[config.mk]
export PLATFORM = asap7
export DESIGN_NAME = fetch_unit_flat
export DESIGN_NICKNAME = d
export VERILOG_FILES = /design/src/rtl/fetch_unit_if.sv /design/src/rtl/fetch_unit.sv /design/src/flat_wrapper.sv
export SDC_FILE = /design/constraint.sdc
export NUM_CORES = 1
export LEC_CHECK = 0
export BUFFER_PORTS_ARGS = -buffer_cell BUFx2_ASAP7_75t_R
export CAP_MARGIN = 40
export CORE_MARGIN = 1
export CORE_UTILIZATION = 50
export CORNER = WC
export CTS_BUF_LIST = BUFx8_ASAP7_75t_R
export CTS_CLUSTER_DIAMETER = 10
export DETAILED_ROUTE_END_ITERATION = 16
export PLACE_DENSITY_LB_ADDON = 0.3
export SYNTH_ARGS = -nofsm -noshare
export SYNTH_HDL_FRONTEND = slang
export SYNTH_SLANG_ARGS = --single-unit
[constraint.sdc]
# times in ps, capacitances in fF
create_clock -name clk -period 590 [get_ports clk]
set_input_delay 88.5 -clock clk [delete_from_list [all_inputs] [get_ports clk]]
set_output_delay 88.5 -clock clk [all_outputs]
set_load 1 [all_outputs]
[src/rtl/fetch_unit_if.sv]
// rtl/fetch_unit_if.sv - fetch stage bundle: PC controls, memory read port, branch redirect, decode handshake
interface fetch_unit_if;
    logic [31:0] pc_in;
    logic        pc_inc;
    logic        pc_jump;
    logic [31:0] pc_target;
    logic        mem_req;
    logic [31:0] mem_addr;
    logic        mem_ack;
    logic [31:0] mem_data;
    logic        br_valid;
    logic [31:0] br_target;
    logic        ir_valid;
    logic        ir_ready;
    logic [31:0] ir_out;
    logic [31:0] ir_pc;
    logic        fault;

    modport master (
        input  pc_in, mem_ack, mem_data, br_valid, br_target, ir_ready,
        output pc_inc, pc_jump, pc_target, mem_req, mem_addr,
               ir_valid, ir_out, ir_pc, fault
    );

    modport slave (
        output pc_in, mem_ack, mem_data, br_valid, br_target, ir_ready,
        input  pc_inc, pc_jump, pc_target, mem_req, mem_addr,
               ir_valid, ir_out, ir_pc, fault
    );
endinterface

[src/rtl/fetch_unit.sv]
// rtl/fetch_unit.sv - single-buffer instruction fetch with branch redirect and memory watchdog
module fetch_unit #(
    parameter int unsigned TIMEOUT = 15
) (
    input  logic          clk,
    input  logic          reset,
    fetch_unit_if.master  bus
);

    localparam logic [1:0] S_FETCH = 2'd0;
    localparam logic [1:0] S_HOLD  = 2'd1;
    localparam logic [1:0] S_FAULT = 2'd2;

    logic [1:0]  state;
    logic [7:0]  wd_cnt;
    logic        ir_valid_q;
    logic [31:0] ir_out_q;
    logic [31:0] ir_pc_q;
    logic        fault_q;

    logic in_fetch;
    logic redirect;

    // Strobes are gated by reset so the PC never moves during the reset cycle.
    assign in_fetch = (state == S_FETCH) && !reset;
    assign redirect = bus.br_valid && !reset && (state != S_FAULT);

    assign bus.mem_req   = in_fetch;
    assign bus.mem_addr  = bus.pc_in;
    assign bus.pc_jump   = redirect;
    assign bus.pc_inc    = in_fetch && bus.mem_ack && !bus.br_valid;
    assign bus.pc_target = bus.br_valid ? bus.br_target : 32'd0;
    assign bus.ir_valid  = ir_valid_q;
    assign bus.ir_out    = ir_out_q;
    assign bus.ir_pc     = ir_pc_q;
    assign bus.fault     = fault_q;

    always_ff @(posedge clk) begin
        if (reset) begin
            state      <= S_FETCH;
            wd_cnt     <= 8'd0;
            ir_valid_q <= 1'b0;
            ir_out_q   <= 32'd0;
            ir_pc_q    <= 32'd0;
            fault_q    <= 1'b0;
        end else begin
            case (state)
                S_FETCH: begin
                    if (bus.br_valid) begin
                        wd_cnt <= 8'd0;
                    end else if (bus.mem_ack) begin
                        ir_out_q   <= bus.mem_data;
                        ir_pc_q    <= bus.pc_in;
                        ir_valid_q <= 1'b1;
                        wd_cnt     <= 8'd0;
                        state      <= S_HOLD;
                    end else if (wd_cnt == 8'(TIMEOUT - 1)) begin
                        fault_q <= 1'b1;
                        state   <= S_FAULT;
                    end else begin
                        wd_cnt <= wd_cnt + 8'd1;
                    end
                end
                S_HOLD: begin
                    // A redirect discards the held word even if decode is ready.
                    if (bus.br_valid || bus.ir_ready) begin
                        ir_valid_q <= 1'b0;
                        wd_cnt     <= 8'd0;
                        state      <= S_FETCH;
                    end
                end
                S_FAULT: begin
                    state <= S_FAULT;
                end
                default: begin
                    state <= S_FETCH;
                end
            endcase
        end
    end

endmodule

[src/flat_wrapper.sv]
// flat-port wrapper written by rule: the top's interface ports become plain ports
module fetch_unit_flat 
#(
    parameter int unsigned TIMEOUT = 15
)
  (clk, reset, bus_pc_in, bus_mem_ack, bus_mem_data, bus_br_valid, bus_br_target, bus_ir_ready, bus_pc_inc, bus_pc_jump, bus_pc_target, bus_mem_req, bus_mem_addr, bus_ir_valid, bus_ir_out, bus_ir_pc, bus_fault);
  fetch_unit_if bus_i ();
  input  logic clk;
  input  logic reset;
  input wire logic [$bits(bus_i.pc_in)-1:0] bus_pc_in;
  input wire logic [$bits(bus_i.mem_ack)-1:0] bus_mem_ack;
  input wire logic [$bits(bus_i.mem_data)-1:0] bus_mem_data;
  input wire logic [$bits(bus_i.br_valid)-1:0] bus_br_valid;
  input wire logic [$bits(bus_i.br_target)-1:0] bus_br_target;
  input wire logic [$bits(bus_i.ir_ready)-1:0] bus_ir_ready;
  output wire logic [$bits(bus_i.pc_inc)-1:0] bus_pc_inc;
  output wire logic [$bits(bus_i.pc_jump)-1:0] bus_pc_jump;
  output wire logic [$bits(bus_i.pc_target)-1:0] bus_pc_target;
  output wire logic [$bits(bus_i.mem_req)-1:0] bus_mem_req;
  output wire logic [$bits(bus_i.mem_addr)-1:0] bus_mem_addr;
  output wire logic [$bits(bus_i.ir_valid)-1:0] bus_ir_valid;
  output wire logic [$bits(bus_i.ir_out)-1:0] bus_ir_out;
  output wire logic [$bits(bus_i.ir_pc)-1:0] bus_ir_pc;
  output wire logic [$bits(bus_i.fault)-1:0] bus_fault;
  assign bus_i.pc_in = bus_pc_in;
  assign bus_i.mem_ack = bus_mem_ack;
  assign bus_i.mem_data = bus_mem_data;
  assign bus_i.br_valid = bus_br_valid;
  assign bus_i.br_target = bus_br_target;
  assign bus_i.ir_ready = bus_ir_ready;
  assign bus_pc_inc = bus_i.pc_inc;
  assign bus_pc_jump = bus_i.pc_jump;
  assign bus_pc_target = bus_i.pc_target;
  assign bus_mem_req = bus_i.mem_req;
  assign bus_mem_addr = bus_i.mem_addr;
  assign bus_ir_valid = bus_i.ir_valid;
  assign bus_ir_out = bus_i.ir_out;
  assign bus_ir_pc = bus_i.ir_pc;
  assign bus_fault = bus_i.fault;
  fetch_unit #(.TIMEOUT(TIMEOUT)) u_core (.clk(clk), .reset(reset), .bus(bus_i));
endmodule
# Word-level counts from Yosys, hierarchy flattened

Cells that the tools add are included.

Bits of input ports: 101
Logic and storage cells: 48
Register bits: 76
Output and inout bits: 133

Equality and inequality tests: 9
Multiplexer cells: 15
Add/subtract/negate cells: 1
Bitwise gates (word level): 2
Reductions and logical operators: 15

Operators with widths:

| operator            | number |
|---|---|
| $mux 32             | 1 |
| $mux 8              | 4 |
| $pmux 8 s2          | 1 |
| $reduce_and 3->1    | 3 |
| $add 8x1->8 const B | 1 |
| $eq 8x4->1 const B  | 1 |
| $mux 2              | 4 |
| $reduce_and 4->1    | 2 |
| $ne 2x2->1 const B  | 3 |
| $pmux 2 s3          | 1 |
| $logic_and 1x1->1   | 5 |
| $ne 4x4->1 const B  | 1 |
| $mux 1              | 3 |
| $ne 3x3->1 const B  | 1 |
| $eq 2x1->1 const B  | 1 |
| $eq 2x2->1 const B  | 1 |
| $logic_not 1->1     | 2 |
| $logic_not 2->1     | 1 |
| $ne 2x1->1 const B  | 1 |
| $not 1->1           | 2 |
| $pmux 1 s2          | 1 |
| $reduce_bool 2->1   | 1 |
| $logic_or 1x1->1    | 1 |

# Logic depth before layout (Yosys ltp)

Gate-level depths: netlist (run 1).

Word-level depth: 5
Gate-level depth with buffers: 7

# Worst setup path after synthesis (run 1)

No wires, ideal clock.

Path kind: flip-flop to flip-flop
Start point: register u_core.state[1]
End point: register u_core.ir_out_q[0], in the netlist u_core.bus.ir_out[0]
Slack: 206.9 ps
Data arrival time: 355.8 ps
Stages on the path, launching flop included: 8
Clock period less this slack: 383.1 ps
Buffers on the path: 3
Required time: 562.7 ps
Cells stage by stage: DFFHQNx1 -> NAND2x1 -> OR3x2 -> BUFx12f -> BUFx6f -> NAND2x1 -> OA211x2 -> BUFx3

Cells in the longest elaborated chain, start to end: 2

RTL lines:

| what                       | line             | source |
|---|---|---|
| start: declaration         | fetch_unit.sv:14 | `logic [1:0] state;` |
| start signal: assignment   | fetch_unit.sv:40 | `state <= S_FETCH;` |
| start signal: assignment   | fetch_unit.sv:56 | `state <= S_HOLD;` |
| start signal: assignment   | fetch_unit.sv:59 | `state <= S_FAULT;` |
| $logic_not 2->1            | fetch_unit.sv:47 | `case (state)` |
| $reduce_and 3->1 (no line) | -                |  |
| end signal: assignment     | fetch_unit.sv:52 | `ir_out_q <= bus.mem_data;` |
| end: declaration           | fetch_unit.sv:17 | `logic [31:0] ir_out_q;` |

No other way between the ends.
A chain may end at the register's enable or synchronous reset.

# Worst setup path after layout (run 1)

Start point: register u_core.state[1]
End point: output port bus_pc_inc

Cells in the longest elaborated chain, start to end: 4

RTL lines:

| what                            | line               | source |
|---|---|---|
| $logic_not 2->1                 | fetch_unit.sv:25   | `assign in_fetch = (state == S_FETCH) && !reset;` |
| $logic_and 1x1->1               | fetch_unit.sv:25   |  |
| $logic_and 1x1->1 (2 in series) | fetch_unit.sv:31   | `assign bus.pc_inc = in_fetch && bus.mem_ack && !bus.br_valid;` |
| end: declaration                | flat_wrapper.sv:16 | `output wire logic [$bits(bus_i.pc_inc)-1:0] bus_pc_inc;` |

No other way between the ends.

==> impl_metrics.toml, run 1 <==
[power_and_ir_drop]
switching_share = 0.2406
power_density_nw_per_um2 = 4073
p_switching_mw = 0.06791
clock_power_share = 0.318
p_leak_nw = 885.0
peakVddDrop_v = 0.002671
p_int_mw = 0.2135
combPwrFrac = 0.201
p_seq_frac = 0.481

[sta]
max_freq_mhz = 2185
hold_viol = 0
holdWs_ps = 53.30
setup_viol = 0
setup-tns-final_ps = 0
finClkSkew_ps = 3.810
finalCritPeriodShare = 0.7758
drv_slew = 0
rsz0062_at_grt = "false"
tightest_slew_ps = 216.6
slew_headroom = 0.3230
min_period_ps = 457.7
layout_setup_ws_ps = 132.3

[yosys]
synth_area_leader_cell = "DFFHQNx1"
ys_top_cells_by_count = "INVx1, DFFHQNx1, NAND2x1, OA211x2, BUFx2"
ys_types = 24
ys_warn_count = 1
synthFlopType = "DFFHQNx1"
synthSimpleGateAreaFrac = 0.2021
synth_top_area_share = 0.3807
synth_comb_area_leader = "buffers and inverters"
ys_seq_elements = 76
avgSynthCellArea_um2 = 0.1167
synth_compound_area_frac = 0.1703
synthXorXnorAreaFrac = 0
synth_area_um2 = 58.22
synth-adder-area-share = 0
yosysMostFrequentCell = "INVx1"
synth_seq_area_share = 0.3807
yosys-top-cells-area = "DFFHQNx1, OA211x2, NAND2x1"
ys_async_sr_fraction = 0
netlist_instances = 499
syn_nets = 600

[route]
wl_m2_um = 432
drt_pass1_iterations = 4
drt-initial-drc-count = 95
antenna_left = 0
route.m3.wl_um = 487
vias = 4234
drc = 0
drt_wl_total_mm = 1.208
wire_per_inst_um = 1.711
viasPerCell = 5.997
m4_length_um = 205

[run]
max_cap_viol_count = 0

[setup_path]
crit_type = "register to output port"
path_cells = "NAND2x1, OR3x2, NOR2x1, BUFx2"
critPathRequiredTime_ps = 501
critPathBufInv = 1
cp_slowest_cell = "DFFHQNx1"
cp-end-kind = "output port"
worst-path-max-fanout = 12
slowest_delay_ps = 112
cp_top_family = "simple AND/OR/NAND/NOR gates"
crit_path_start_kind = "register"
worst_ep_arrival_time_ps = 369

[cts]
cts_hold_buf = 0
htreeDepth = 3
cts_setup_buffers = 0
clock_latency_ps = 74
clk_pin_slew_ps = 22
cts_tree = "done"
cts_root_buf = "BUFx8"
numCtsBuffers = 9
post_cts_resize_count = 0
clock-sinks = 76
clk_path_buf_depth = 2

[floorplanning]
core_area_um2 = 113.2
io_pins = 234
die_x_um = 12.79
initial_core_util = 0.5145
die-area_um2 = 163.6
std_cell_rows = 39
die_height_um = 12.79

[placed_design]
port_buffers = 233
place.gp.congestion = 0.6473
dp.cells = 691
place_hpwl_um = 955.4
dpl_worst_slack_ps = 154.1

[final_layout]
regArea_um2 = 22.16
drive_above_1_share = 0.5732
n_antenna_cell = 0
final-instance-count-excl-fill = 706
area_delta_synth_final_pct = 19.03
multi_input_area_um2 = 21.68
fill_cells = 595
fin_nets = 725

[global_routing]
grt_max_degree = 51
grt_pass1_vias = 4145
grt_pass1_wl_mm = 1.912
grt_use_total = 0.08874
grt_overflow_total = 0

[hold_path]
holdCritPathClass = "input port to register"

[status]
status = "complete, no violations"
[final timing paths]
kind                                  from                                 end  slack [ps]  cells past startpoint
max           u_core.state[1]$_SDFFE_PP0P_                          bus_pc_inc         132                      4
min                                  reset        u_core.state[0]$_SDFFE_PP0P_          53                      2
max reg2reg   u_core.state[1]$_SDFFE_PP0P_  u_core.bus.ir_out[26]$_SDFFE_PP0P_         147                      5
min reg2reg  u_core.wd_cnt[6]$_SDFFE_PP0P_       u_core.wd_cnt[6]$_SDFFE_PP0P_          91                      1
[through the flow]
step	power (mW)	area, um^2	util
after floorplan	0.1845	58.22	-
final	0.2823	69.30	0.6124
after CTS	0.2846	69.30	0.6124
after global routing	0.2923	69.30	0.6124
after global placement	0.1960	67.17	0.5936
after detailed placement	0.1964	67.17	0.5936
[flip-flops by register name (all words and copies together), names as in the netlist]
| register | flops |
|---|---|
| u_core.bus.ir_out | 32 |
| u_core.state | 2 |
| u_core.bus.fault | 1 |
| u_core.bus.ir_pc | 32 |
| u_core.bus.ir_valid | 1 |
| u_core.wd_cnt | 8 |
[metal layers]
layer,up-vias,share of wire,GRT usage
M5,2,0.068,0.04465
M7,-,0,0
M6,0,0,0
M4,102,0.17,0.06728
M2,2063,0.36,0.1839
M3,334,0.40,0.1485
M1,1733,-,-
[layout make-up]
cell class | count | area share
multi-input cells | 217 | 0.3129
well taps | 78 | 0.03282
clock inverters | 4 | 0.002946
repair buffers | 238 | 0.2518
flip-flops and latches | 76 | 0.3198
inverters | 82 | 0.05197
clock buffers | 11 | 0.02777
[logic make-up after synthesis]
group | Yosys count
flops | 76
buf+inv | 206
compound gates | 84
simple gates | 133
[power by group through the flow]
stage / clock network [mW] / logic (mW) / registers, mW
2_1_floorplan: 0 / 0.0456 / 0.139
3_3_place_gp: 0 / 0.0565 / 0.139
3_5_place_dp: 0 / 0.0570 / 0.139
4_1_cts: 0.0916 / 0.0573 / 0.136
5_1_grt: 0.0962 / 0.0600 / 0.136
6_report: 0.0898 / 0.0568 / 0.136
[placed cells by master (no fill, tap or decap)]
cell type  instances
OA211x2           67
BUFx3              1
OR3x1              5
AND4x1             1
AND3x1             8
AND2x2            37
OAI21x1            3
BUFx2            235
OA21x2             2
BUFx8             11
NAND2x1           67
NOR2x1            10
OR5x1              2
AND4x2             1
AOI21x1            2
INVx2              3
OR4x1              1
OR3x2              1
INVx1             83
AO221x1            6
AO21x1             3
DFFHQNx1          76
AOI211x1           1
BUFx5              2
Note: power is estimated with default switching activity, not from simulation.
==> run 2: changes to the inputs <==
--- a/config.mk
+++ b/config.mk
@@ -8,7 +8,7 @@
 export BUFFER_PORTS_ARGS = -buffer_cell BUFx2_ASAP7_75t_R
 export CAP_MARGIN = 40
 export CORE_MARGIN = 1
-export CORE_UTILIZATION = 50
+export CORE_UTILIZATION = 44
 export CORNER = WC
 export CTS_BUF_LIST = BUFx8_ASAP7_75t_R
 export CTS_CLUSTER_DIAMETER = 10
==> constraint.sdc (replaced) <==
# times in ps, capacitances in fF
create_clock -name clk -period 380 [get_ports clk]
set_input_delay 57 -clock clk [delete_from_list [all_inputs] [get_ports clk]]
set_output_delay 57 -clock clk [all_outputs]
set_load 1 [all_outputs]
==> impl_metrics.toml, run 2 (synthesized netlist as in run 1, its figures left out) <==
[status]
status = "complete, no violations"

[cts]
clk_pin_slew_ps = 24
cts_tree = "done"
numCtsBuffers = 9
clk_path_buf_depth = 2
cts_root_buf = "BUFx8"
htreeDepth = 3
clock_latency_ps = 75
clock-sinks = 76

[final_layout]
fill_cells = 667
utilization = 0.5453
area_delta_synth_final_pct = 21.59
final_common_cell = "BUFx2"
n_antenna_cell = 0
final_area_um2 = 70.79
layout_common_cells = "BUFx2, INVx1, DFFHQNx1, NAND2x1, OA211x2"
drive_above_1_share = 0.5857
fin_nets = 738

[sta]
tightest_slew_ps = 132.0
holdWs_ps = 30.54
max_freq_mhz = 2760
min_period_ps = 362.3
layout_setup_ws_ps = 17.71
slew_headroom = 0.5875
setup_viol = 0
finClkSkew_ps = 4.090
drv_slew = 0
rsz0062_at_grt = "false"
hold_viol = 0
finalCritPeriodShare = 0.9534

[floorplanning]
die_x_um = 13.50
io_pins = 234
initial_core_util = 0.4485
core_area_um2 = 129.8
die_height_um = 13.50
die-area_um2 = 182.3
std_cell_rows = 42

[global_routing]
grt_overflow_total = 0
grt_pass1_vias = 4260
grt_max_degree = 38
grt_pass1_wl_mm = 1.932
grt_use_total = 0.08222

[setup_path]
r2r_setup_slack_ps = 22
worst-path-max-fanout = 6
worst_ep_arrival_time_ps = 305
endpoint = "bus_pc_jump"
worstRegToRegCells = 6
cp-end-kind = "output port"
reg2reg_from = "u_core.state[0]$_SDFFE_PP0P_"
crit_path_start = "u_core.state[0]$_SDFFE_PP0P_"
r2r-end = "u_core.bus.ir_pc[30]$_SDFFE_PP0P_"
crit_type = "register to output port"
crit_path_start_kind = "register"
critPathRequiredTime_ps = 323

[power_and_ir_drop]
peakVddDrop_v = 0.002315
power_density_nw_per_um2 = 6272
power.total_mw = 0.4439
p_leak_nw = 910.6

[run]
max_cap_viol_count = 0

[placed_design]
postPlaceCellArea_um2 = 68.26
port_buffers = 233
place.gp.congestion = 0.6062
dpl_worst_slack_ps = 16.64
place_hpwl_um = 989.3

[route]
drc = 0
viasPerCell = 5.964
drt_wl_total_mm = 1.241
drt-initial-drc-count = 91
vias = 4330
antenna_left = 0
wire_per_inst_um = 1.709
drt_pass1_iterations = 3

[hold_path]
holdCritPathClass = "input port to register"
-- run 2: per-layer routing --
layer | global-route usage | part of all wire | routed length, um
M2 | 0.1637 | 0.35 | 437
M3 | 0.1432 | 0.40 | 500
M4 | 0.06668 | 0.18 | 225
M5 | 0.03601 | 0.063 | 78
M6 | 0 | 0 | 0
M7 | 0 | 0 | 0
-- run 2: how the worst min path moves through the flow --
stage / startpoint / to / cells past startpoint
final: bus_mem_data[3] / u_core.bus.ir_out[3]$_SDFFE_PP0P_ / 2
after global routing: bus_mem_data[4] / u_core.bus.ir_out[4]$_SDFFE_PP0P_ / 2
after CTS: bus_mem_data[3] / u_core.bus.ir_out[3]$_SDFFE_PP0P_ / 2
after detailed placement: u_core.wd_cnt[6]$_SDFFE_PP0P_ / u_core.wd_cnt[6]$_SDFFE_PP0P_ / 2
after global placement: u_core.wd_cnt[6]$_SDFFE_PP0P_ / u_core.wd_cnt[6]$_SDFFE_PP0P_ / 2
after floorplan: bus_mem_ack / u_core.state[1]$_SDFFE_PP0P_ / 2
-- run 2: through the flow --
| stage | TNS, ps | std cells |
|---|---|---|
| 2_1_floorplan | -61.50 | 499 |
| 3_3_place_gp | 0 | 707 |
| 3_5_place_dp | 0 | 707 |
| 4_1_cts | 0 | 726 |
| 5_1_grt | 0 | 726 |
| 6_report | 0 | 726 |
-- run 2: layout make-up --
class	count	area [um^2]	share of cell area
repair buffers	251	18.63	0.2632
well taps	84	2.449	0.03460
inverters	82	3.616	0.05108
flip-flops and latches	76	22.16	0.3131
multi-input cells	217	21.68	0.3063
clock buffers	11	1.925	0.02719
clock inverters	5	0.3208	0.004531
-- run 2: worst max-delay path, cell delays in order, from the launching register on --
cell,delay [ps]
DFFHQNx1,86
BUFx3,42
INVx2,20
OA211x2,50
BUFx2,33
-- run 2: report_power, final --
part	leakage (nW)	switching, mW	internal [mW]
registers	206	0.00798	0.202
clock network	40.5	0.0637	0.0798
logic	664	0.0372	0.0522
-- run 2: what timing repair did --
action                     CTS  global route
hold buffers                 0             0
setup buffers                3             0
pin swaps                    1             0
setup endpoints to repair    2             1
resized for setup            1             1
hold endpoints to repair     0             0
